This run uses the ASAP7 PDK with modified .lib files. The gates' delay, capacitance and power values were changed, so the results differ from those of the original ASAP7. The other PDK files (.lef, .gds, wire RC) are unchanged.

==> src/rtl/uart_rx.sv <==
// uart_rx: 8-bit MSB-first serial receiver with a two-flop input synchronizer.
// Optional even-parity bit enabled by defining UART_RX_PARITY_EN; by default
// the frame is start + 8 data + stop and PARITY_ERR is tied low.
module uart_rx #(
  parameter int CLKS_PER_BIT = 434
) (
  input  logic       CLK,
  input  logic       RST,
  input  logic       RX_EN,
  input  logic       RX_IN,
  output logic [7:0] DATA_OUT,
  output logic       VALID,
  output logic       BUSY,
  output logic       FRAME_ERR,
  output logic       PARITY_ERR
);

  localparam int CW   = (CLKS_PER_BIT > 1) ? $clog2(CLKS_PER_BIT) : 1;
  localparam int HALF = (CLKS_PER_BIT / 2 > 0) ? CLKS_PER_BIT / 2 : 1;
  localparam logic [CW-1:0] HALF_LAST = CW'(HALF - 1);
  localparam logic [CW-1:0] BIT_LAST  = CW'(CLKS_PER_BIT - 1);

  typedef enum logic [2:0] {
    IDLE       = 3'd0,
    START_BIT  = 3'd1,
    DATA_BITS  = 3'd2,
`ifdef UART_RX_PARITY_EN
    PARITY_BIT = 3'd3,
`endif
    STOP_BIT   = 3'd4
  } state_t;

  state_t      state;
  logic [CW-1:0] cnt;
  logic [2:0]  bit_cnt;
  logic [7:0]  shreg;
  logic        rx_meta;
  logic        rxs;

`ifdef UART_RX_PARITY_EN
  logic par_bad;
  logic par_err_q;
  assign PARITY_ERR = par_err_q;
`else
  assign PARITY_ERR = 1'b0;
`endif

  // Two-flop synchronizer; resets to the idle (high) line level.
  always_ff @(posedge CLK) begin
    if (RST) begin
      rx_meta <= 1'b1;
      rxs     <= 1'b1;
    end else begin
      rx_meta <= RX_IN;
      rxs     <= rx_meta;
    end
  end

  // Receive FSM: mid-bit sampling, counter cleared at every sample point.
  always_ff @(posedge CLK) begin
    if (RST) begin
      state     <= IDLE;
      cnt       <= '0;
      bit_cnt   <= '0;
      shreg     <= '0;
      DATA_OUT  <= '0;
      VALID     <= 1'b0;
      BUSY      <= 1'b0;
      FRAME_ERR <= 1'b0;
`ifdef UART_RX_PARITY_EN
      par_bad   <= 1'b0;
      par_err_q <= 1'b0;
`endif
    end else begin
      VALID     <= 1'b0;
      FRAME_ERR <= 1'b0;
`ifdef UART_RX_PARITY_EN
      par_err_q <= 1'b0;
`endif
      case (state)
        IDLE: begin
          cnt <= '0;
          if (RX_EN && !rxs) begin
            state   <= START_BIT;
            bit_cnt <= '0;
            BUSY    <= 1'b1;
`ifdef UART_RX_PARITY_EN
            par_bad <= 1'b0;
`endif
          end
        end
        START_BIT: begin
          if (cnt == HALF_LAST) begin
            cnt <= '0;
            if (rxs) begin
              // Line went back high before mid-start: glitch, not a frame.
              state <= IDLE;
              BUSY  <= 1'b0;
            end else begin
              state <= DATA_BITS;
            end
          end else begin
            cnt <= cnt + CW'(1);
          end
        end
        DATA_BITS: begin
          if (cnt == BIT_LAST) begin
            cnt     <= '0;
            shreg   <= {shreg[6:0], rxs};
            bit_cnt <= bit_cnt + 3'd1;
            if (bit_cnt == 3'd7) begin
`ifdef UART_RX_PARITY_EN
              state <= PARITY_BIT;
`else
              state <= STOP_BIT;
`endif
            end
          end else begin
            cnt <= cnt + CW'(1);
          end
        end
`ifdef UART_RX_PARITY_EN
        PARITY_BIT: begin
          if (cnt == BIT_LAST) begin
            cnt     <= '0;
            par_bad <= (^shreg) != rxs;
            state   <= STOP_BIT;
          end else begin
            cnt <= cnt + CW'(1);
          end
        end
`endif
        STOP_BIT: begin
          if (cnt == BIT_LAST) begin
            // Back to IDLE right away so a start half a bit later is seen.
            cnt   <= '0;
            state <= IDLE;
            BUSY  <= 1'b0;
            if (!rxs) begin
              FRAME_ERR <= 1'b1;
            end
`ifdef UART_RX_PARITY_EN
            else if (par_bad) begin
              par_err_q <= 1'b1;
            end
`endif
            else begin
              VALID    <= 1'b1;
              DATA_OUT <= shreg;
            end
          end else begin
            cnt <= cnt + CW'(1);
          end
        end
        default: begin
          state <= IDLE;
          cnt   <= '0;
          BUSY  <= 1'b0;
        end
      endcase
    end
  end

endmodule

==> config.mk <==
export PLATFORM = asap7
export DESIGN_NAME = uart_rx
export DESIGN_NICKNAME = d
export VERILOG_FILES = /design/src/rtl/uart_rx.sv
export SDC_FILE = /design/constraint.sdc
export NUM_CORES = 1
export LEC_CHECK = 0
export BC_NLDM_LIB_FILES = /design/modified/asap7sc7p5t_AO_RVT_FF_nldm_211120.lib /design/modified/asap7sc7p5t_INVBUF_RVT_FF_nldm_220122.lib /design/modified/asap7sc7p5t_OA_RVT_FF_nldm_211120.lib /design/modified/asap7sc7p5t_SIMPLE_RVT_FF_nldm_211120.lib /design/modified/asap7sc7p5t_SEQ_RVT_FF_nldm_220123.lib
export BUFFER_PORTS_ARGS = -buffer_cell BUFx3_ASAP7_75t_R
export CELL_PAD_IN_SITES_DETAIL_PLACEMENT = 1
export CELL_PAD_IN_SITES_GLOBAL_PLACEMENT = 1
export CORE_AREA = 1 1 8.1 11.8
export CORNER = BC
export DETAILED_ROUTE_END_ITERATION = 8
export DIE_AREA = 0 0 9.1 12.8
export PLACE_DENSITY_LB_ADDON = 0.1
export SYNTH_ARGS = -nofsm -noshare
export SYNTH_HDL_FRONTEND = slang
export SYNTH_SLANG_ARGS = --single-unit
==> constraint.sdc <==
# times in ps, capacitances in fF
create_clock -name CLK -period 370 [get_ports CLK]
set_clock_uncertainty 15 [all_clocks]
set_input_delay 37 -clock CLK [delete_from_list [all_inputs] [get_ports CLK]]
set_output_delay 37 -clock CLK [all_outputs]
set_load 1 [all_outputs]
==> asap7_excerpts/config.mk <==
# From asap7/config.mk (excerpt)
# The design's config.mk overrides what is set with ?=.
export DONT_USE_CELLS          = *x1p*_ASAP7* *xp*_ASAP7*
export DONT_USE_CELLS          += SDF* ICG*
export IO_PLACER_H             ?= M4
export IO_PLACER_V             ?= M5
export PLACE_DENSITY ?= 0.60
export MIN_ROUTING_LAYER       ?= M2
export MIN_CLK_ROUTING_LAYER   ?= M4
export MAX_ROUTING_LAYER       ?= M7
==> asap7_excerpts/tech.lef <==
# From asap7/lef/asap7_tech_1x_201209.lef (excerpt)
LAYER M1
  TYPE ROUTING ;
  DIRECTION VERTICAL ;
  PITCH 0.036 ;
  WIDTH 0.018 ;
END M1
LAYER M2
  TYPE ROUTING ;
  DIRECTION HORIZONTAL ;
  WIDTH 0.018 ;
  PITCH 0.045 0.036 ;
END M2
LAYER M3
  TYPE ROUTING ;
  DIRECTION VERTICAL ;
  PITCH 0.036 ;
  WIDTH 0.018 ;
END M3
LAYER M4
  TYPE ROUTING ;
  DIRECTION HORIZONTAL ;
  PITCH 0.048 ;
  WIDTH 0.024 ;
END M4
LAYER M5
  TYPE ROUTING ;
  DIRECTION VERTICAL ;
  PITCH 0.048 ;
  WIDTH 0.024 ;
END M5
LAYER M6
  TYPE ROUTING ;
  DIRECTION HORIZONTAL ;
  PITCH 0.064 ;
  WIDTH 0.032 ;
END M6
LAYER M7
  TYPE ROUTING ;
  DIRECTION VERTICAL ;
  PITCH 0.064 ;
  WIDTH 0.032 ;
  TYPE ROUTING ;
  DIRECTION VERTICAL ;
END M7
# From asap7/lef/asap7sc7p5t_28_R_1x_220121a.lef (excerpt)
SITE asap7sc7p5t
  CLASS CORE ;
  SIZE 0.054 BY 0.270 ;
END asap7sc7p5t
==> asap7_excerpts/setRC.tcl <==
# From asap7/setRC.tcl (excerpt)
# kohm/um and fF/um, for estimates until the routed wires are extracted.
set_layer_rc -layer M2 -resistance 4.62311E-02 -capacitance 1.84542E-01
set_layer_rc -layer M3 -resistance 3.63251E-02 -capacitance 1.53955E-01
set_layer_rc -layer M4 -resistance 2.03083E-02 -capacitance 1.89434E-01
set_layer_rc -layer M5 -resistance 1.93005E-02 -capacitance 1.71593E-01
set_layer_rc -layer M6 -resistance 1.18619E-02 -capacitance 1.76146E-01
set_layer_rc -layer M7 -resistance 1.25311E-02 -capacitance 1.47030E-01
set_wire_rc -signal -resistance 3.23151E-02 -capacitance 1.73323E-01
set_wire_rc -clock -resistance 5.13971E-02 -capacitance 1.44549E-01
==> asap7_excerpts/modified/cells.lib <==
/* modified .lib (not the original values) */
/* Excerpt of the modified library that the flow read. Cells: for some kinds of gate, the type with
   the most total area after synthesis (run 1). It also covers part of the worst setup path after
   layout (run 1). Some of that path's arcs have their delay table, with only the index points near
   the path's slews and loads. Of an arc's conditions, only those that set its delay on the path are
   kept. The other tables are samples, cut to their first index points. All files have the units and
   conditions of the first. Other cells, attributes and tables are omitted. */
/* /design/modified/asap7sc7p5t_AO_RVT_FF_nldm_211120.lib (modified) */
library (asap7sc7p5t_AO_RVT_FF_nldm_211120) {
  delay_model : table_lookup;
  capacitive_load_unit (1,ff);
  leakage_power_unit : "1pW";
  time_unit : "1ps";
  voltage_unit : "1V";
  nom_voltage : 0.77;
  lu_table_template (delay_template_7x7_x1) {
    variable_1 : input_net_transition;
    variable_2 : total_output_net_capacitance;
  }
  cell (AO21x1_ASAP7_75t_R) {
    area : 0.08748;
    leakage_power () {
      value : 77.0942;
    }
    pin (Y) {
      direction : output;
      function : "(A1 * A2) + (B)";
      timing () {
        related_pin : "A1";
        timing_sense : positive_unate;
        timing_type : combinational;
        cell_rise (delay_template_7x7_x1) {
          index_1 ("5, 10");
          index_2 ("0.72, 1.44, 2.88");
          values ( \
            "9.72135, 11.5147, 14.7269", \
            "10.4135, 12.2098, 15.4178" \
          );
        }
      }
    }
    pin (A1) {
      direction : input;
      capacitance : 0.545607;
      rise_capacitance : 0.545607;
      fall_capacitance : 0.538205;
    }
    pin (A2) {
      direction : input;
      capacitance : 0.558072;
      rise_capacitance : 0.558072;
      fall_capacitance : 0.557921;
    }
    pin (B) {
      direction : input;
      capacitance : 0.558327;
      rise_capacitance : 0.5516;
      fall_capacitance : 0.558327;
    }
  }
}
/* /design/modified/asap7sc7p5t_INVBUF_RVT_FF_nldm_220122.lib (modified) */
library (asap7sc7p5t_INVBUF_RVT_FF_nldm_211120) {
  lu_table_template (delay_template_7x7_x1) {
    variable_1 : input_net_transition;
    variable_2 : total_output_net_capacitance;
  }
  cell (BUFx2_ASAP7_75t_R) {
    area : 0.0729;
    leakage_power () {
      value : 56.5361;
    }
    pin (Y) {
      direction : output;
      function : "A";
    }
    pin (A) {
      direction : input;
      capacitance : 0.55396;
      rise_capacitance : 0.55396;
      fall_capacitance : 0.553638;
    }
  }
  cell (BUFx3_ASAP7_75t_R) {
    area : 0.08748;
    pin (Y) {
      direction : output;
      function : "A";
      timing () {
        related_pin : "A";
        timing_sense : positive_unate;
        timing_type : combinational;
        cell_fall (delay_template_7x7_x1) {
          index_1 ("20, 40, 80");
          index_2 ("5.76, 11.52");
          values ( \
            "28.6146, 35.1113", \
            "35.1386, 41.7632", \
            "44.2733, 51.0532" \
          );
        }
      }
    }
    pin (A) {
      direction : input;
      capacitance : 0.665772;
      rise_capacitance : 0.665631;
      fall_capacitance : 0.665772;
    }
  }
  cell (INVx1_ASAP7_75t_R) {
    area : 0.04374;
    leakage_power () {
      value : 31.3116;
    }
    pin (Y) {
      direction : output;
      function : "!A";
      timing () {
        related_pin : "A";
        timing_sense : negative_unate;
        timing_type : combinational;
        cell_rise (delay_template_7x7_x1) {
          index_1 ("5, 10");
          index_2 ("0.72, 1.44, 2.88");
          values ( \
            "4.01549, 5.54232, 8.53211", \
            "5.15819, 6.84248, 9.8188" \
          );
        }
      }
    }
    pin (A) {
      direction : input;
      capacitance : 0.629019;
      rise_capacitance : 0.628984;
      fall_capacitance : 0.629019;
    }
  }
}
/* /design/modified/asap7sc7p5t_OA_RVT_FF_nldm_211120.lib (modified) */
library (asap7sc7p5t_OA_RVT_FF_nldm_211120) {
  lu_table_template (delay_template_7x7_x1) {
    variable_1 : input_net_transition;
    variable_2 : total_output_net_capacitance;
  }
  power_lut_template (power_template_7x7_x1) {
    variable_1 : input_transition_time;
    variable_2 : total_output_net_capacitance;
  }
  cell (OA211x2_ASAP7_75t_R) {
    area : 0.11664;
    leakage_power () {
      value : 71.4155;
    }
    pin (Y) {
      direction : output;
      function : "(A1 * B * C) + (A2 * B * C)";
      timing () {
        related_pin : "B";
        timing_sense : positive_unate;
        timing_type : combinational;
        when : "(A1 * A2 * C)";
        cell_fall (delay_template_7x7_x1) {
          index_1 ("5, 10, 20");
          index_2 ("1.44, 2.88");
          values ( \
            "25.5709, 28.4498", \
            "27.1545, 30.0301", \
            "30.2822, 33.1619" \
          );
        }
      }
      internal_power () {
        related_pin : "C";
        when : "(!A1 * A2 * B)";
        rise_power (power_template_7x7_x1) {
          index_1 ("5, 10, 20");
          index_2 ("1.44, 2.88");
          values ( \
            "0.302339, 0.310242", \
            "0.299535, 0.307171", \
            "0.296055, 0.302506" \
          );
        }
      }
    }
    pin (A1) {
      direction : input;
      capacitance : 0.568224;
      rise_capacitance : 0.563471;
      fall_capacitance : 0.568224;
    }
    pin (A2) {
      direction : input;
      capacitance : 0.59894;
      rise_capacitance : 0.59857;
      fall_capacitance : 0.59894;
    }
    pin (B) {
      direction : input;
      capacitance : 0.458868;
      rise_capacitance : 0.458868;
      fall_capacitance : 0.451806;
    }
    pin (C) {
      direction : input;
      capacitance : 0.469624;
      rise_capacitance : 0.469624;
      fall_capacitance : 0.461099;
    }
  }
}
/* /design/modified/asap7sc7p5t_SIMPLE_RVT_FF_nldm_211120.lib (modified) */
library (asap7sc7p5t_SIMPLE_RVT_FF_nldm_250407) {
  lu_table_template (delay_template_7x7) {
    variable_1 : input_net_transition;
    variable_2 : total_output_net_capacitance;
  }
  power_lut_template (power_template_7x7) {
    variable_1 : input_transition_time;
    variable_2 : total_output_net_capacitance;
  }
  cell (AND3x1_ASAP7_75t_R) {
    area : 0.08748;
    cell_leakage_power : 52.2307;
    leakage_power () {
      value : 52.2307;
    }
    pin (Y) {
      direction : output;
      function : "(A * B * C)";
      timing () {
        related_pin : "A";
        timing_sense : positive_unate;
        timing_type : combinational;
        cell_rise (delay_template_7x7) {
          index_1 ("5, 10");
          index_2 ("0.72, 1.44, 2.88");
          values ( \
            "21.0051, 24.4189, 30.2483", \
            "22.6796, 26.0745, 31.8948" \
          );
        }
      }
    }
    pin (A) {
      direction : input;
      capacitance : 0.483458;
      rise_capacitance : 0.482792;
      fall_capacitance : 0.483458;
    }
    pin (B) {
      direction : input;
      capacitance : 0.453211;
      rise_capacitance : 0.453211;
      fall_capacitance : 0.444944;
    }
    pin (C) {
      direction : input;
      capacitance : 0.477609;
      rise_capacitance : 0.477609;
      fall_capacitance : 0.468774;
    }
  }
  cell (NAND2x1_ASAP7_75t_R) {
    area : 0.08748;
    cell_leakage_power : 88.3576;
    leakage_power () {
      value : 88.3576;
    }
    pin (Y) {
      direction : output;
      function : "(!A) + (!B)";
      internal_power () {
        related_pin : "B";
        rise_power (power_template_7x7) {
          index_1 ("5, 10");
          index_2 ("0.72, 1.44, 2.88");
          values ( \
            "0.230503, 0.252014, 0.271697", \
            "0.210232, 0.228896, 0.250604" \
          );
        }
      }
    }
    pin (A) {
      direction : input;
      capacitance : 1.07898;
      rise_capacitance : 1.07898;
      fall_capacitance : 1.04531;
    }
    pin (B) {
      direction : input;
      capacitance : 1.08055;
      rise_capacitance : 1.07894;
      fall_capacitance : 1.08055;
    }
  }
  cell (NAND2x2_ASAP7_75t_R) {
    area : 0.1458;
    pin (Y) {
      direction : output;
      function : "(!A) + (!B)";
      timing () {
        related_pin : "A";
        timing_sense : negative_unate;
        timing_type : combinational;
        cell_fall (delay_template_7x7) {
          index_1 ("40, 80, 160");
          index_2 ("1.44, 2.88, 5.76");
          values ( \
            "10.6137, 13.5896, 18.5201", \
            "11.7928, 15.8179, 22.3489", \
            "11.3872, 17.0278, 25.9498" \
          );
        }
      }
    }
    pin (A) {
      direction : input;
      capacitance : 2.09909;
      rise_capacitance : 2.09909;
      fall_capacitance : 2.03619;
    }
    pin (B) {
      direction : input;
      capacitance : 2.22176;
      rise_capacitance : 2.21795;
      fall_capacitance : 2.22176;
    }
  }
  cell (NOR2x1_ASAP7_75t_R) {
    area : 0.08748;
    cell_leakage_power : 41.7443;
    leakage_power () {
      value : 41.7443;
    }
    pin (Y) {
      direction : output;
      function : "(!A * !B)";
      timing () {
        related_pin : "A";
        timing_sense : negative_unate;
        timing_type : combinational;
        cell_rise (delay_template_7x7) {
          index_1 ("5, 10");
          index_2 ("0.72, 1.44, 2.88");
          values ( \
            "5.76612, 7.3715, 10.5114", \
            "6.80184, 8.45846, 11.6141" \
          );
        }
      }
    }
    pin (A) {
      direction : input;
      capacitance : 0.969602;
      rise_capacitance : 0.936948;
      fall_capacitance : 0.969602;
    }
    pin (B) {
      direction : input;
      capacitance : 0.982729;
      rise_capacitance : 0.982729;
      fall_capacitance : 0.980985;
    }
  }
  cell (OR2x2_ASAP7_75t_R) {
    area : 0.08748;
    cell_leakage_power : 124.955;
    leakage_power () {
      value : 124.955;
    }
    pin (Y) {
      direction : output;
      function : "(A) + (B)";
    }
    pin (A) {
      direction : input;
      capacitance : 0.533931;
      rise_capacitance : 0.522205;
      fall_capacitance : 0.533931;
    }
    pin (B) {
      direction : input;
      capacitance : 0.531999;
      rise_capacitance : 0.531999;
      fall_capacitance : 0.531468;
    }
  }
  cell (OR4x1_ASAP7_75t_R) {
    area : 0.10206;
    pin (Y) {
      direction : output;
      function : "(A) + (B) + (C) + (D)";
      timing () {
        related_pin : "B";
        timing_sense : positive_unate;
        timing_type : combinational;
        cell_fall (delay_template_7x7) {
          index_1 ("10, 20, 40");
          index_2 ("5.76, 11.52");
          values ( \
            "53.0406, 71.6776", \
            "55.8699, 74.5161", \
            "61.3347, 80.0151" \
          );
        }
      }
    }
    pin (A) {
      direction : input;
      capacitance : 0.610945;
      rise_capacitance : 0.610945;
      fall_capacitance : 0.609503;
    }
    pin (B) {
      direction : input;
      capacitance : 0.57069;
      rise_capacitance : 0.559994;
      fall_capacitance : 0.57069;
    }
    pin (C) {
      direction : input;
      capacitance : 0.569471;
      rise_capacitance : 0.557689;
      fall_capacitance : 0.569471;
    }
    pin (D) {
      direction : input;
      capacitance : 0.586312;
      rise_capacitance : 0.573503;
      fall_capacitance : 0.586312;
    }
  }
  cell (TIELOx1_ASAP7_75t_R) {
    area : 0.04374;
    cell_leakage_power : 0.81391;
    leakage_power () {
      value : 0.81391;
    }
    pin (L) {
      direction : output;
      function : "0";
    }
  }
  cell (XOR2x2_ASAP7_75t_R) {
    area : 0.16038;
    cell_leakage_power : 88.3232;
    leakage_power () {
      value : 88.3232;
    }
    pin (Y) {
      direction : output;
      function : "(A * !B) + (!A * B)";
      timing () {
        related_pin : "A";
        timing_sense : non_unate;
        timing_type : combinational;
        cell_rise (delay_template_7x7) {
          index_1 ("5, 10, 20");
          index_2 ("1.44, 2.88, 5.76");
          values ( \
            "28.3998, 31.5782, 36.9889", \
            "30.2038, 33.3873, 38.7968", \
            "33.3412, 36.5274, 41.9403" \
          );
        }
      }
    }
    pin (A) {
      direction : input;
      capacitance : 0.736911;
      rise_capacitance : 0.679852;
      fall_capacitance : 0.736911;
    }
    pin (B) {
      direction : input;
      capacitance : 0.800488;
      rise_capacitance : 0.800488;
      fall_capacitance : 0.795648;
    }
  }
}
/* /design/modified/asap7sc7p5t_SEQ_RVT_FF_nldm_220123.lib (modified) */
library (asap7sc7p5t_SEQ_RVT_FF_nldm_220123) {
  lu_table_template (delay_template_7x7) {
    variable_1 : input_net_transition;
    variable_2 : total_output_net_capacitance;
  }
  power_lut_template (passive_power_template_7x1) {
    variable_1 : input_transition_time;
  }
  cell (DFFHQNx1_ASAP7_75t_R) {
    area : 0.2916;
    leakage_power () {
      value : 85.8979;
    }
    pin (QN) {
      direction : output;
      function : "IQN";
      timing () {
        related_pin : "CLK";
        timing_sense : non_unate;
        timing_type : rising_edge;
        cell_rise (delay_template_7x7) {
          index_1 ("20, 40");
          index_2 ("2.88, 5.76, 11.52");
          values ( \
            "45.2706, 54.1151, 69.5934", \
            "48.8693, 57.7128, 73.1909" \
          );
        }
      }
    }
    pin (CLK) {
      direction : input;
      capacitance : 0.495909;
      rise_capacitance : 0.491577;
      fall_capacitance : 0.495909;
      internal_power () {
        when : "(!D * !QN)";
        fall_power (passive_power_template_7x1) {
          index_1 ("5, 10, 20");
          values ( \
            "0.861327, 0.854374, 0.848186" \
          );
        }
      }
    }
    pin (D) {
      direction : input;
      capacitance : 0.590282;
      rise_capacitance : 0.590282;
      fall_capacitance : 0.588293;
    }
    ff (IQN,IQNN) {
      clocked_on : "CLK";
      next_state : "!D";
    }
  }
}
Results with the modified .lib:
# The excerpt's cells in the synthesized netlist (run 1)
[synth_cells_by_type] cell_type="DFFHQNx1" count=36 area_um2=10.498
[synth_cells_by_type] cell_type="OA211x2" count=19 area_um2=2.216
[synth_cells_by_type] cell_type="NAND2x1" count=20 area_um2=1.750
[synth_cells_by_type] cell_type="INVx1" count=27 area_um2=1.181
[synth_cells_by_type] cell_type="OR2x2" count=13 area_um2=1.137
[synth_cells_by_type] cell_type="AND3x1" count=8 area_um2=0.700
[synth_cells_by_type] cell_type="AO21x1" count=7 area_um2=0.612
[synth_cells_by_type] cell_type="OR4x1" count=6 area_um2=0.612
[synth_cells_by_type] cell_type="NOR2x1" count=6 area_um2=0.525
[synth_cells_by_type] cell_type="BUFx2" count=7 area_um2=0.510
[synth_cells_by_type] cell_type="XOR2x2" count=3 area_um2=0.481
[synth_cells_by_type] cell_type="BUFx3" count=3 area_um2=0.262
[synth_cells_by_type] cell_type="NAND2x2" count=1 area_um2=0.146
[synth_cells_by_type] cell_type="TIELOx1" count=1 area_um2=0.044
[synth_cells_by_type] cell_type="other types (15)" count=39 area_um2=4.855
[synth_cells_by_type] cell_type="all cells" count=196 area_um2=25.530

# Worst setup path after layout (run 1), arc by arc
# Extracted parasitics: loads include the wires, and delays are computed at the effective capacitance, not at the whole load.
[layout_launch] path_type="reg2reg" launch_clock_arrival_ps=51.9
[layout_arcs] cell_type="DFFHQNx1" arc="CLK -> QN" edges="rise -> rise" wire_delay_in_ps=0.0 in_slew_ps=30.0 load_cap_fF=5.56 arc_delay_ps=55.2
[layout_arcs] cell_type="NAND2x2" arc="A -> Y" edges="rise -> fall" wire_delay_in_ps=0.3 in_slew_ps=40.6 load_cap_fF=1.84 arc_delay_ps=11.4
[layout_arcs] cell_type="OR5x1" arc="E -> Y" edges="fall -> fall" wire_delay_in_ps=0.1 in_slew_ps=15.9 load_cap_fF=1.56 arc_delay_ps=48.5
[layout_arcs] cell_type="BUFx3" arc="A -> Y" edges="fall -> fall" wire_delay_in_ps=0.1 in_slew_ps=21.5 load_cap_fF=6.92 arc_delay_ps=30.2
[layout_arcs] cell_type="OR4x1" arc="B -> Y" edges="fall -> fall" wire_delay_in_ps=0.6 in_slew_ps=20.8 load_cap_fF=8.88 arc_delay_ps=65.7
[layout_arcs] cell_type="OR2x2" arc="B -> Y" edges="fall -> fall" wire_delay_in_ps=1.1 in_slew_ps=69.8 load_cap_fF=0.62 arc_delay_ps=37.7
[layout_arcs] cell_type="OA211x2" arc="B -> Y" edges="fall -> fall" wire_delay_in_ps=0.1 in_slew_ps=10.7 load_cap_fF=0.75 arc_delay_ps=26.0
[layout_capture] arrival_time_ps=328.9 t_required_ps=406.4 slack_ps=77.5

Results with the modified .lib:
==> load_flow_metrics.sql, run 1 <==
INSERT INTO impl_metrics (metric_group, metric, value, unit) VALUES
('worst_setup_path', 'timing.reg2reg.setup_slack', '77', 'ps'),
('clock_tree', 'clock_latency', '54', 'ps'),
('outcome', 'run_status', 'completed', ''),
('job', 'drv.max_cap_violation_count', '0', ''),
('synth', 'synthMostInstantiatedCell', 'DFFHQNx1', ''),
('clock_tree', 'root_buffer', 'BUFx2', ''),
('synth', 'synth_flop_cell', 'DFFHQNx1', ''),
('clock_tree', 'cts_inserted_buffers', '5', ''),
('final_layout', 'areaGrowthSynthToFinish', '13.42', '%'),
('global_route', 'maximum_number_of_pins_on_one_net_before_global_route_repair', '25', ''),
('global_route', 'grt.total_usage', '5.455', '%'),
('detailed_routing', 'remaining_drc_errors', '0', ''),
('clock_tree', 'cts.hold.buffers_added', '3', ''),
('worst_setup_path', 'crit_arrival', '329', 'ps'),
('power_and_ir_drop', 'vdd_ir_drop_max', '2553', 'uV'),
('detailed_routing', 'drtIter0Drc', '52', ''),
('placed_design', 'gp_congestion', '0.4910', ''),
('power_and_ir_drop', 'post-layout-total-power', '0.3118', 'mW'),
('timing', 'setup_repair_after_global_routing_missed_its_margin', 'false', ''),
('final_layout', 'stdcell_area', '28.96', 'sq um'),
('global_route', 'total_global_routing_overflow', '0', ''),
('worst_setup_path', 'worst-endpoint-required', '406', 'ps'),
('detailed_routing', 'routed-wl-m4', '21', 'microns'),
('synth', 'synthTopCellsByCount', '36 x DFFHQNx1, 27 x INVx1, 20 x NAND2x1', ''),
('hold_path', 'hold_path_class', 'in -> reg', ''),
('die', 'placeableCoreArea', '74.49', 'sq um'),
('final_layout', 'final_core_utilization', '38.87', '%'),
('timing', 'totalNegativeSetupSlack', '0', 'ps'),
('synth', 'net_count_after_synthesis', '200', ''),
('power_and_ir_drop', 'powerDensity', '10770', 'nW/um^2'),
('clock_tree', 'post_cts_resize_count', '0', ''),
('detailed_routing', 'm3_wirelength', '271', 'microns'),
('placed_design', 'dp.cells', '276', ''),
('timing', 'maximum_clock_rate', '3.419', 'GHz'),
('worst_setup_path', 'timing.setup.critical_path_class', 'reg -> reg', ''),
('synth', 'yosys-top-cells-area', 'DFFHQNx1 41%, OA211x2 8.7%, NAND2x1 6.9%', ''),
('synth', 'netlist.top_cell.by_area', 'DFFHQNx1', ''),
('synth', 'syn_area_per_cell', '0.1303', 'sq um'),
('synth', 'synth.distinct_cells', '29', ''),
('clock_tree', 'htree_num_levels', '2', ''),
('timing', 'layout_setup_ws', '77.48', 'ps'),
('detailed_routing', 'm2_length', '160', 'microns'),
('placed_design', 'dpl_worst_slack', '75.12', 'ps'),
('die', 'die_h', '12.80', 'microns'),
('detailed_routing', 'antenna_violating_nets_post_route', '0', ''),
('final_layout', 'layoutNonFillerInstCount', '287', ''),
('worst_setup_path', 'launch_point_of_the_critical_path', 'cnt[1]$_SDFF_PP0_', ''),
('worst_setup_path', 'critPathLaunchType', 'register', ''),
('timing', 'fin_worst_hold_slack', '3.457', 'ps'),
('clock_tree', 'cts_tree', 'done', ''),
('clock_tree', 'max-clock-path-buffers', '2', ''),
('synth', 'netlist.area_leader.share', '41.12', '%'),
('timing', 'post-route-period-util', '79.06', '%'),
('global_route', 'grt_first_pass_wirelength', '783', 'microns'),
('timing', 'report.final.setup_viol', '0', ''),
('clock_tree', 'clkTransAtPathRegs', '35', 'ps'),
('synth', 'synth-async-reset-ratio', '0', '%'),
('timing', 'report.final.slew_viol_count', '0', ''),
('global_route', 'first_global_vias', '1691', ''),
('detailed_routing', 'wl', '466', 'microns'),
('detailed_routing', 'dr.pass1.iters', '3', ''),
('placed_design', 'port_buffers', '14', ''),
('die', 'ios', '16', ''),
('detailed_routing', 'num_vias', '1615', ''),
('power_and_ir_drop', 'leakage', '14.01', 'nW'),
('placed_design', 'detailed_place.area', '27.79', 'sq um'),
('final_layout', 'drive_gt1_share', '38.28', '%'),
('final_layout', 'antenna_cells', '0', ''),
('final_layout', 'finalNetCount', '212', ''),
('timing', 'tightest_slew', '129.3', 'ps'),
('synth', 'yosys_warnings', '1', '');
## sequential cells by signal, summed over array words and instances (netlist names)
register and flops:
DATA_OUT 8, FRAME_ERR 1, BUSY 1, cnt 9
rx_meta 1, bit_cnt 3, state 3, shreg 8
rxs 1, VALID 1
## worst paths after layout
check | end | depth (start not counted)
worst min-delay path | bit_cnt[1]$_SDFFE_PP0P_ | 5
worst max register to register | shreg[6]$_SDFFE_PP0P_ | 6
worst min register to register | rxs$_SDFF_PP1_ | 1
worst max-delay path | shreg[6]$_SDFFE_PP0P_ | 6
## per-layer routing
layer  track usage, %  up-vias  share of wire [%]
M7                  0        -                  0
M6                  0        0                  0
M5              1.971        0                2.8
M4              2.129       17                4.5
M3              12.71       42                 58
M2              9.406      878                 34
M1                  -      678                  -
## critical path, cell delays in order (launching register included)
cell and delay, ps:
DFFHQNx1 55, NAND2x2 11, OR5x1 49, BUFx3 30
OR4x1 66, OR2x2 38, OA211x2 26
## logic make-up (layout without fill, tap and decap cells)
family	count (synthesis)	after routing	synth area share [%]
other	1	1	0.1713
AOI/OAI and AO/OA	40	40	18.96
buffers and inverters	40	53	9.823
and+or+nand+nor	76	76	28.04
DFF	36	36	41.12
xor gates and xnor gates	3	3	1.885
## area by class of cell
cell class	instances	area [sq um]
Tie cell	1	0.04374
Multi-Input combinational cell	119	12.48
Sequential cell	36	10.50
Tap cell	78	2.274
Clock buffer	8	0.9477
Fill cell	464	45.53
Timing Repair Buffer	18	1.531
Inverter	27	1.181
## layout by cell type (no fill, tap or decap)
cell	instances
BUFx3	15
OR3x2	1
OA22x2	1
OR4x1	6
AOI211x1	2
AND3x1	8
BUFx4f	1
OA211x2	19
OA31x2	3
NAND2x1	20
INVx1	27
AND4x1	3
OR2x2	13
AO21x1	7
BUFx12	2
AND2x2	6
NAND2x2	1
BUFx2	8
XOR2x2	3
OAI21x1	3
OR3x4	1
OR2x4	1
OR5x1	3
NOR3x1	2
NOR2x1	6
OA21x2	5
TIELOx1	1
DFFHQNx1	36
OR3x1	5
## where the power goes
group	internal, mW	switching (mW)
logic	0.00489	0.00475
clock network	0.0797	0.0482
registers	0.173	0.00118
Power figures use the tool's default switching activity.
==> inputs of run 2 (changes only) <==
--- a/config.mk
+++ b/config.mk
@@ -5,14 +5,15 @@
 export SDC_FILE = /design/constraint.sdc
 export NUM_CORES = 1
 export LEC_CHECK = 0
+export ABC_AREA = 1
 export BC_NLDM_LIB_FILES = /design/modified/asap7sc7p5t_AO_RVT_FF_nldm_211120.lib /design/modified/asap7sc7p5t_INVBUF_RVT_FF_nldm_220122.lib /design/modified/asap7sc7p5t_OA_RVT_FF_nldm_211120.lib /design/modified/asap7sc7p5t_SIMPLE_RVT_FF_nldm_211120.lib /design/modified/asap7sc7p5t_SEQ_RVT_FF_nldm_220123.lib
 export BUFFER_PORTS_ARGS = -buffer_cell BUFx3_ASAP7_75t_R
 export CELL_PAD_IN_SITES_DETAIL_PLACEMENT = 1
 export CELL_PAD_IN_SITES_GLOBAL_PLACEMENT = 1
-export CORE_AREA = 1 1 8.1 11.8
+export CORE_AREA = 1 1 8.4 12.2
 export CORNER = BC
 export DETAILED_ROUTE_END_ITERATION = 8
-export DIE_AREA = 0 0 9.1 12.8
+export DIE_AREA = 0 0 9.4 13.2
 export PLACE_DENSITY_LB_ADDON = 0.1
 export SYNTH_ARGS = -nofsm -noshare
 export SYNTH_HDL_FRONTEND = slang
==> constraint.sdc (replaced) <==
# times in ps, capacitances in fF
create_clock -name CLK -period 300 [get_ports CLK]
set_clock_uncertainty 15 [all_clocks]
set_input_delay 30 -clock CLK [delete_from_list [all_inputs] [get_ports CLK]]
set_output_delay 30 -clock CLK [all_outputs]
set_load 1 [all_outputs]
Results with the modified .lib:
==> run 2 against run 1 <==
Clock power up 46%. Setup slack better by 32 ps. Area after synthesis grew 6.7%. Via count is 6.3% lower. Sequential share of layout area decreased by 2.9 points. First-iteration DRC count shrank 58%. Non-clock buffer count unchanged. Cell count grew 7.0%. Critical path depth up 1.
==> load_flow_metrics.sql, run 2 <==
INSERT INTO impl_metrics (metric_group, metric, value, unit) VALUES
('synth', 'combinational_family_with_the_most_area_after_synthesis', 'compound AO/OA/AOI/OAI gates', ''),
('global_route', 'first_global_vias', '1733', ''),
('power_and_ir_drop', 'leakage', '12.88', 'nW'),
('clock_tree', 'max-clock-path-buffers', '2', ''),
('die', 'placeableCoreArea', '81.30', 'sq um'),
('worst_setup_path', 'timing.reg2reg.setup_slack', '109', 'ps'),
('synth', 'synth-xor-area-share', '1.820', '%'),
('global_route', 'total_global_routing_overflow', '0', ''),
('worst_setup_path', 'worst-endpoint-required', '331', 'ps'),
('placed_design', 'post-dp-hpwl', '346.7', 'microns'),
('timing', 'layout_setup_ws', '109.3', 'ps'),
('synth', 'synth_compound_gate_area_share', '26.87', '%'),
('detailed_routing', 'wl', '437', 'microns'),
('final_layout', 'stdcell_area', '31.43', 'sq um'),
('synth', 'synthMostInstantiatedCell', 'INVx1', ''),
('final_layout', 'top_register', 'cnt', ''),
('clock_tree', 'clock_sink_count', '36', ''),
('final_layout', 'antenna_cells', '0', ''),
('detailed_routing', 'routedWlPerCell', '1.423', 'microns'),
('detailed_routing', 'num_vias', '1513', ''),
('final_layout', 'final_common_cell', 'INVx1', ''),
('synth', 'synth-simple-area-share', '21.36', '%'),
('timing', 'fin_worst_hold_slack', '2.542', 'ps'),
('die', 'initial_util', '33.50', '%'),
('final_layout', 'biggestRegsByFlops', 'cnt: 9 flops, DATA_OUT: 8 flops, shreg: 8 flops', ''),
('synth', 'synth-async-reset-ratio', '0', '%'),
('die', 'die_h', '13.20', 'microns'),
('synth', 'synth_flop_cell', 'DFFHQNx1', ''),
('timing', 'post-route-period-util', '63.57', '%'),
('synth', 'ys_ff_latch', '36', ''),
('worst_setup_path', 'timing.setup.critical_path_class', 'reg -> reg', ''),
('synth', 'post_synth_fa_ha_maj_area_fraction', '0', '%'),
('timing', 'max_slew_margin', '73.74', '%'),
('hold_path', 'hold_path_class', 'in -> reg', ''),
('final_layout', 'layout_common_cells', '41 x INVx1, 36 x DFFHQNx1, 33 x AOI21x1', ''),
('clock_tree', 'cts_inserted_buffers', '5', ''),
('synth', 'yosys-top-cells-area', 'DFFHQNx1 39%, AOI21x1 14%, NOR2x1 9.0%', ''),
('synth', 'netlist.area_leader.share', '38.54', '%'),
('power_and_ir_drop', 'powerDensity', '19680', 'nW/um^2'),
('final_layout', 'areaGrowthSynthToFinish', '15.42', '%'),
('die', 'dieArea', '124.1', 'sq um'),
('clock_tree', 'htree_num_levels', '2', ''),
('timing', 'setup_repair_after_global_routing_missed_its_margin', 'false', ''),
('power_and_ir_drop', 'vdd_ir_drop_max', '4757', 'uV'),
('timing', 'tightest_slew', '84.02', 'ps'),
('worst_setup_path', 'type_of_destination_of_the_critical_path', 'register', ''),
('synth', 'synthTopCellsByCount', '41 x INVx1, 36 x DFFHQNx1, 33 x AOI21x1', ''),
('timing', 'report.final.slew_viol_count', '0', ''),
('placed_design', 'gp_congestion', '0.4979', ''),
('placed_design', 'dpl_worst_slack', '111.5', 'ps'),
('synth', 'synthCells', '206', ''),
('final_layout', 'finalNetCount', '228', ''),
('placed_design', 'dp.cells', '295', ''),
('job', 'drv.max_cap_violation_count', '0', ''),
('final_layout', 'drive_gt1_share', '21.33', '%'),
('die', 'floorplan.rows', '41', ''),
('detailed_routing', 'dr.pass1.iters', '2', ''),
('die', 'floorplan.die.width', '9.400', 'microns'),
('clock_tree', 'clkTransAtPathRegs', '23', 'ps'),
('synth', 'syn_area_per_cell', '0.1322', 'sq um'),
('worst_setup_path', 'crit_arrival', '221', 'ps'),
('final_layout', 'number_of_flip_flops_in_the_largest_register', '9', ''),
('detailed_routing', 'drtIter0Drc', '22', ''),
('detailed_routing', 'antenna_violating_nets_post_route', '0', ''),
('worst_setup_path', 'worstPathMaxFanout', '11', ''),
('worst_setup_path', 'critPathLaunchType', 'register', ''),
('clock_tree', 'cts_tree', 'done', ''),
('placed_design', 'port_buffers', '14', ''),
('die', 'ios', '16', ''),
('placed_design', 'detailed_place.area', '30.01', 'sq um'),
('synth', 'sequential_share_of_the_synthesized_area', '38.54', '%'),
('clock_tree', 'post_cts_resize_count', '0', ''),
('hold_path', 'min_path_cells', '6', ''),
('global_route', 'maximum_number_of_pins_on_one_net_before_global_route_repair', '27', ''),
('timing', 'min_clock_period_post_route', '190.7', 'ps'),
('clock_tree', 'clock_latency', '57', 'ps'),
('outcome', 'run_status', 'completed', ''),
('global_route', 'grt.total_usage', '4.937', '%'),
('detailed_routing', 'routed_via_count_divided_by_cell_count', '4.928', ''),
('timing', 'maximum_clock_rate', '5.243', 'GHz'),
('synth', 'cell_area_after_synthesis', '27.24', 'sq um'),
('synth', 'net_count_after_synthesis', '210', ''),
('synth', 'synth.distinct_cells', '24', ''),
('timing', 'timing.final.hold_violations', '0', ''),
('global_route', 'grt_first_pass_wirelength', '772', 'microns'),
('detailed_routing', 'remaining_drc_errors', '0', ''),
('clock_tree', 'root_buffer', 'BUFx4', ''),
('worst_setup_path', 'reg2regPathDepth', '7', ''),
('synth', 'netlist.top_cell.by_area', 'DFFHQNx1', ''),
('final_layout', 'layoutNonFillerInstCount', '307', ''),
('timing', 'report.final.setup_viol', '0', ''),
('synth', 'yosys_warnings', '1', ''),
('timing', 'totalNegativeSetupSlack', '0', 'ps');
[run 2: cell type report]
| cell class | instances | area [sq um] |
|---|---|---|
| clock buffer | 7 | 1.064 |
| clock inverter | 1 | 0.07290 |
| fill | 490 | 49.86 |
| inverter | 48 | 2.216 |
| multi-input combinational | 114 | 13.63 |
| sequential | 36 | 10.50 |
| tap | 82 | 2.391 |
| tie | 1 | 0.04374 |
| timing repair buffer | 18 | 1.516 |
[run 2: cell families (layout without fill, tap and decap cells)]
group	count (synthesis)	after routing
AOI/OAI and AO/OA	57	57
buffers and inverters	55	74
and+or+nand+nor	54	54
DFF	36	36
xor gates and xnor gates	3	3
other	1	1
[run 2: layer usage]
layer	up-vias	share of wire [%]	wire [microns]	track usage, %
M1	676	-	-	-
M2	792	36	156	8.689
M3	32	57	249	11.40
M4	13	3.4	15	1.528
M5	0	3.9	17	2.159
M6	0	0	0	0
M7	-	0	0	0
[run 2: worst max-delay path, stage by stage, from the launching register on]
cell      delay [ps]
DFFHQNx1          47
NAND2x1           19
NOR3x1            17
NAND2x2           19
NOR2x2            20
INVx1              9
NOR2x1            20
AOI211x1          11
[run 2: what timing repair did]
item | in CTS | in global routing
hold buffers | 4 | 0
setup buffers | 0 | 0
hold endpoints to repair | 17 | 0
[run 2: path summary, 6_finish.rpt]
check	from	endpoint
worst max-delay path	cnt[1]$_SDFF_PP0_	DATA_OUT[6]$_SDFFE_PP0P_
worst min-delay path	RX_EN	BUSY$_SDFFE_PP0P_
worst max register to register	cnt[1]$_SDFF_PP0_	DATA_OUT[6]$_SDFFE_PP0P_
worst min register to register	bit_cnt[2]$_SDFFE_PP0P_	bit_cnt[2]$_SDFFE_PP0P_
[run 2: metrics by stage]
stage,utilization [%],total power [mW]
after floorplan,-,0.4248
after global placement,36.91,0.4369
after detailed placement,36.91,0.4401
after CTS,38.67,0.6238
after global routing,38.67,0.6415
final,38.67,0.6185
[run 2: power by group]
group          total, mW  internal, mW  switching (mW)
Combinational      0.185        0.0621           0.122
Sequential         0.247         0.235          0.0123
Clock              0.187         0.121          0.0656
Total              0.619         0.418           0.200
==> inputs of run 3 (changes only) <==
==> constraint.sdc (replaced) <==
# times in ps, capacitances in fF
create_clock -name CLK -period 165 [get_ports CLK]
set_clock_uncertainty 15 [all_clocks]
set_input_delay 16.5 -clock CLK [delete_from_list [all_inputs] [get_ports CLK]]
set_output_delay 16.5 -clock CLK [all_outputs]
set_load 1 [all_outputs]
Results with the modified .lib:
==> run 3 against run 2 <==
The flow now finishes with violations (setup timing). Highest routed layer unchanged. Register-to-register slack got worse by 120 ps. Maximum frequency increased by 8.4%. First-iteration DRC count decreased by 50%.
==> load_flow_metrics.sql, run 3 (synthesis results as in run 2) <==
INSERT INTO impl_metrics (metric_group, metric, value, unit) VALUES
('detailed_routing', 'remaining_drc_errors', '0', ''),
('die', 'dieArea', '124.1', 'sq um'),
('worst_setup_path', 'worst-path-stages', '7', ''),
('die', 'floorplan.die.width', '9.400', 'microns'),
('final_layout', 'final_common_cell', 'BUFx3', ''),
('timing', 'timing.final.hold_violations', '0', ''),
('worst_setup_path', 'cp_cell_sequence', 'NAND2x1, NOR3x1, NAND2x2, AOI21x1, BUFx6f, AO31x2, NOR2x1', ''),
('detailed_routing', 'drtIter0Drc', '11', ''),
('hold_path', 'hold_path_class', 'in -> reg', ''),
('detailed_routing', 'num_vias', '1708', ''),
('final_layout', 'antenna_cells', '0', ''),
('final_layout', 'final_core_utilization', '43.06', '%'),
('global_route', 'grt.total_usage', '5.575', '%'),
('timing', 'min_clock_period_post_route', '175.9', 'ps'),
('final_layout', 'finalNetCount', '268', ''),
('final_layout', 'areaGrowthSynthToFinish', '28.54', '%'),
('job', 'drv.max_cap_violation_count', '0', ''),
('outcome', 'failing_checks', 'setup timing', ''),
('die', 'ios', '16', ''),
('worst_setup_path', 'critical-path-top-delay-family', 'simple AND/OR/NAND/NOR gates', ''),
('detailed_routing', 'routed_via_count_divided_by_cell_count', '4.936', ''),
('timing', 'tightest_slew', '45.26', 'ps'),
('placed_design', 'post-dp-hpwl', '406.7', 'microns'),
('clock_tree', 'cts_tree', 'done', ''),
('worst_setup_path', 'timing.reg2reg.setup_slack', '-11', 'ps'),
('timing', 'report.final.slew_viol_count', '0', ''),
('clock_tree', 'cts_inserted_buffers', '5', ''),
('global_route', 'total_global_routing_overflow', '0', ''),
('detailed_routing', 'dr.pass1.iters', '2', ''),
('global_route', 'grt_first_pass_wirelength', '857', 'microns'),
('worst_setup_path', 'worstPathMaxFanout', '4', ''),
('timing', 'layout_setup_ws', '-10.86', 'ps'),
('global_route', 'maximum_number_of_pins_on_one_net_before_global_route_repair', '12', ''),
('placed_design', 'port_buffers', '14', ''),
('timing', 'setup_repair_after_global_routing_missed_its_margin', 'true', ''),
('timing', 'post-route-period-util', '106.6', '%'),
('die', 'die_h', '13.20', 'microns'),
('worst_setup_path', 'timing.setup.critical_path_class', 'reg -> reg', ''),
('final_layout', 'biggestRegsByFlops', 'cnt: 9 flops, DATA_OUT: 8 flops, shreg: 8 flops', ''),
('die', 'initial_util', '33.50', '%'),
('worst_setup_path', 'launch_point_of_the_critical_path', 'cnt[3]$_SDFF_PP0_', ''),
('clock_tree', 'max-clock-path-buffers', '2', ''),
('final_layout', 'number_of_flip_flops_in_the_largest_register', '9', ''),
('clock_tree', 'clock_latency', '57', 'ps'),
('worst_setup_path', 'timing.rr.start', 'cnt[3]$_SDFF_PP0_', ''),
('detailed_routing', 'wl', '504', 'microns'),
('detailed_routing', 'antenna_violating_nets_post_route', '0', ''),
('final_layout', 'drive_gt1_share', '35.61', '%'),
('die', 'floorplan.rows', '41', ''),
('power_and_ir_drop', 'leakage', '15.64', 'nW'),
('worst_setup_path', 'worst-path-buf-inv', '1', ''),
('worst_setup_path', 'crit_arrival', '212', 'ps'),
('clock_tree', 'htree_num_levels', '2', ''),
('final_layout', 'top_register', 'cnt', ''),
('clock_tree', 'clock_sink_count', '36', ''),
('die', 'placeableCoreArea', '81.30', 'sq um'),
('worst_setup_path', 'timing.rr.end', 'state[2]$_SDFFE_PP0P_', ''),
('placed_design', 'gp_congestion', '0.5087', ''),
('worst_setup_path', 'worstSetupEndpoint', 'state[2]$_SDFFE_PP0P_', ''),
('global_route', 'first_global_vias', '1940', ''),
('worst_setup_path', 'critPathLaunchType', 'register', ''),
('detailed_routing', 'routedWlPerCell', '1.457', 'microns'),
('final_layout', 'layout_common_cells', '41 x BUFx3, 39 x INVx1, 35 x DFFHQNx1', ''),
('worst_setup_path', 'worst-endpoint-required', '201', 'ps'),
('clock_tree', 'clkTransAtPathRegs', '22', 'ps'),
('power_and_ir_drop', 'vdd_ir_drop_max', '10070', 'uV'),
('power_and_ir_drop', 'powerDensity', '33920', 'nW/um^2'),
('clock_tree', 'root_buffer', 'BUFx4', ''),
('outcome', 'run_status', 'finished, violations left', ''),
('worst_setup_path', 'critical_path.slowest_cell', 'DFFHQNx1', ''),
('worst_setup_path', 'critical-path-max-stage-delay', '45', 'ps'),
('timing', 'maximum_clock_rate', '5.686', 'GHz'),
('power_and_ir_drop', 'post-layout-total-power', '1.188', 'mW'),
('worst_setup_path', 'type_of_destination_of_the_critical_path', 'register', ''),
('worst_setup_path', 'reg2regPathDepth', '7', ''),
('timing', 'max_slew_margin', '85.86', '%'),
('timing', 'report.final.setup_viol', '28', '');
run 3: per-layer routing:
metal / up-vias / GRT usage, % / routed length (microns)
M3: 29 / 14.75 / 320
M7: - / 0 / 0
M1: 754 / - / -
M4: 15 / 1.661 / 18
M2: 910 / 7.903 / 149
M6: 0 / 0 / 0
M5: 0 / 2.060 / 16
run 3: timing repair:
action                                  CTS  global route
hold endpoints to repair                 34             0
hold buffers                             12             0
setup buffers                             4             4
resized for setup                         5             1
pin swaps                                 7            11
endpoints found under the setup margin   29            34
cloned                                    0             0
run 3: worst min path at each step:
stage,startpoint,endpoint,cells after the start
4_1_cts,RX_EN,BUSY$_SDFFE_PP0P_,7
3_5_place_dp,RX_IN,rx_meta$_SDFF_PP1_,3
5_1_grt,RX_EN,BUSY$_SDFFE_PP0P_,7
6_report,RX_EN,BUSY$_SDFFE_PP0P_,7
2_1_floorplan,RX_IN,rx_meta$_SDFF_PP1_,2
3_3_place_gp,RX_IN,rx_meta$_SDFF_PP1_,3
run 3: area by class of cell:
class | instances | area (sq um)
flip-flops and latches | 36 | 10.51
inverters | 48 | 2.260
clock buffers | 7 | 0.7436
multi-input cells | 114 | 13.89
tie cells | 1 | 0.04374
repair buffers | 58 | 5.161
fillers | 531 | 46.29
well taps | 82 | 2.391
run 3: power breakdown:
part           switching, mW  internal (mW)  leakage [nW]
sequential            0.0235          0.428          3.37
clock                  0.107          0.132         0.360
combinational          0.255          0.243          11.9
run 3: tightest hold or removal path: stages:
cell,delay (ps)
BUFx2,14
BUFx3,16
AND2x2,19
AOI21x1,7
NOR2x1,8
AOI21x1,6
AOI211x1,4
run 3: per-stage QoR:
stage                     std cells  worst slack [ps]  cell area [sq um]  hold slack [ps]  TNS (ps)
after floorplan                 206            -5.972              27.32          -0.6255    -60.01
after global placement          319            -13.86              32.37            14.08    -314.3
after detailed placement        319            -16.51              32.37            14.44    -389.4
after CTS                       342            -11.17              34.53            5.500    -207.9
after global routing            346            -18.18              35.01            5.935    -420.8
final                           346            -10.86              35.01            5.796    -180.8
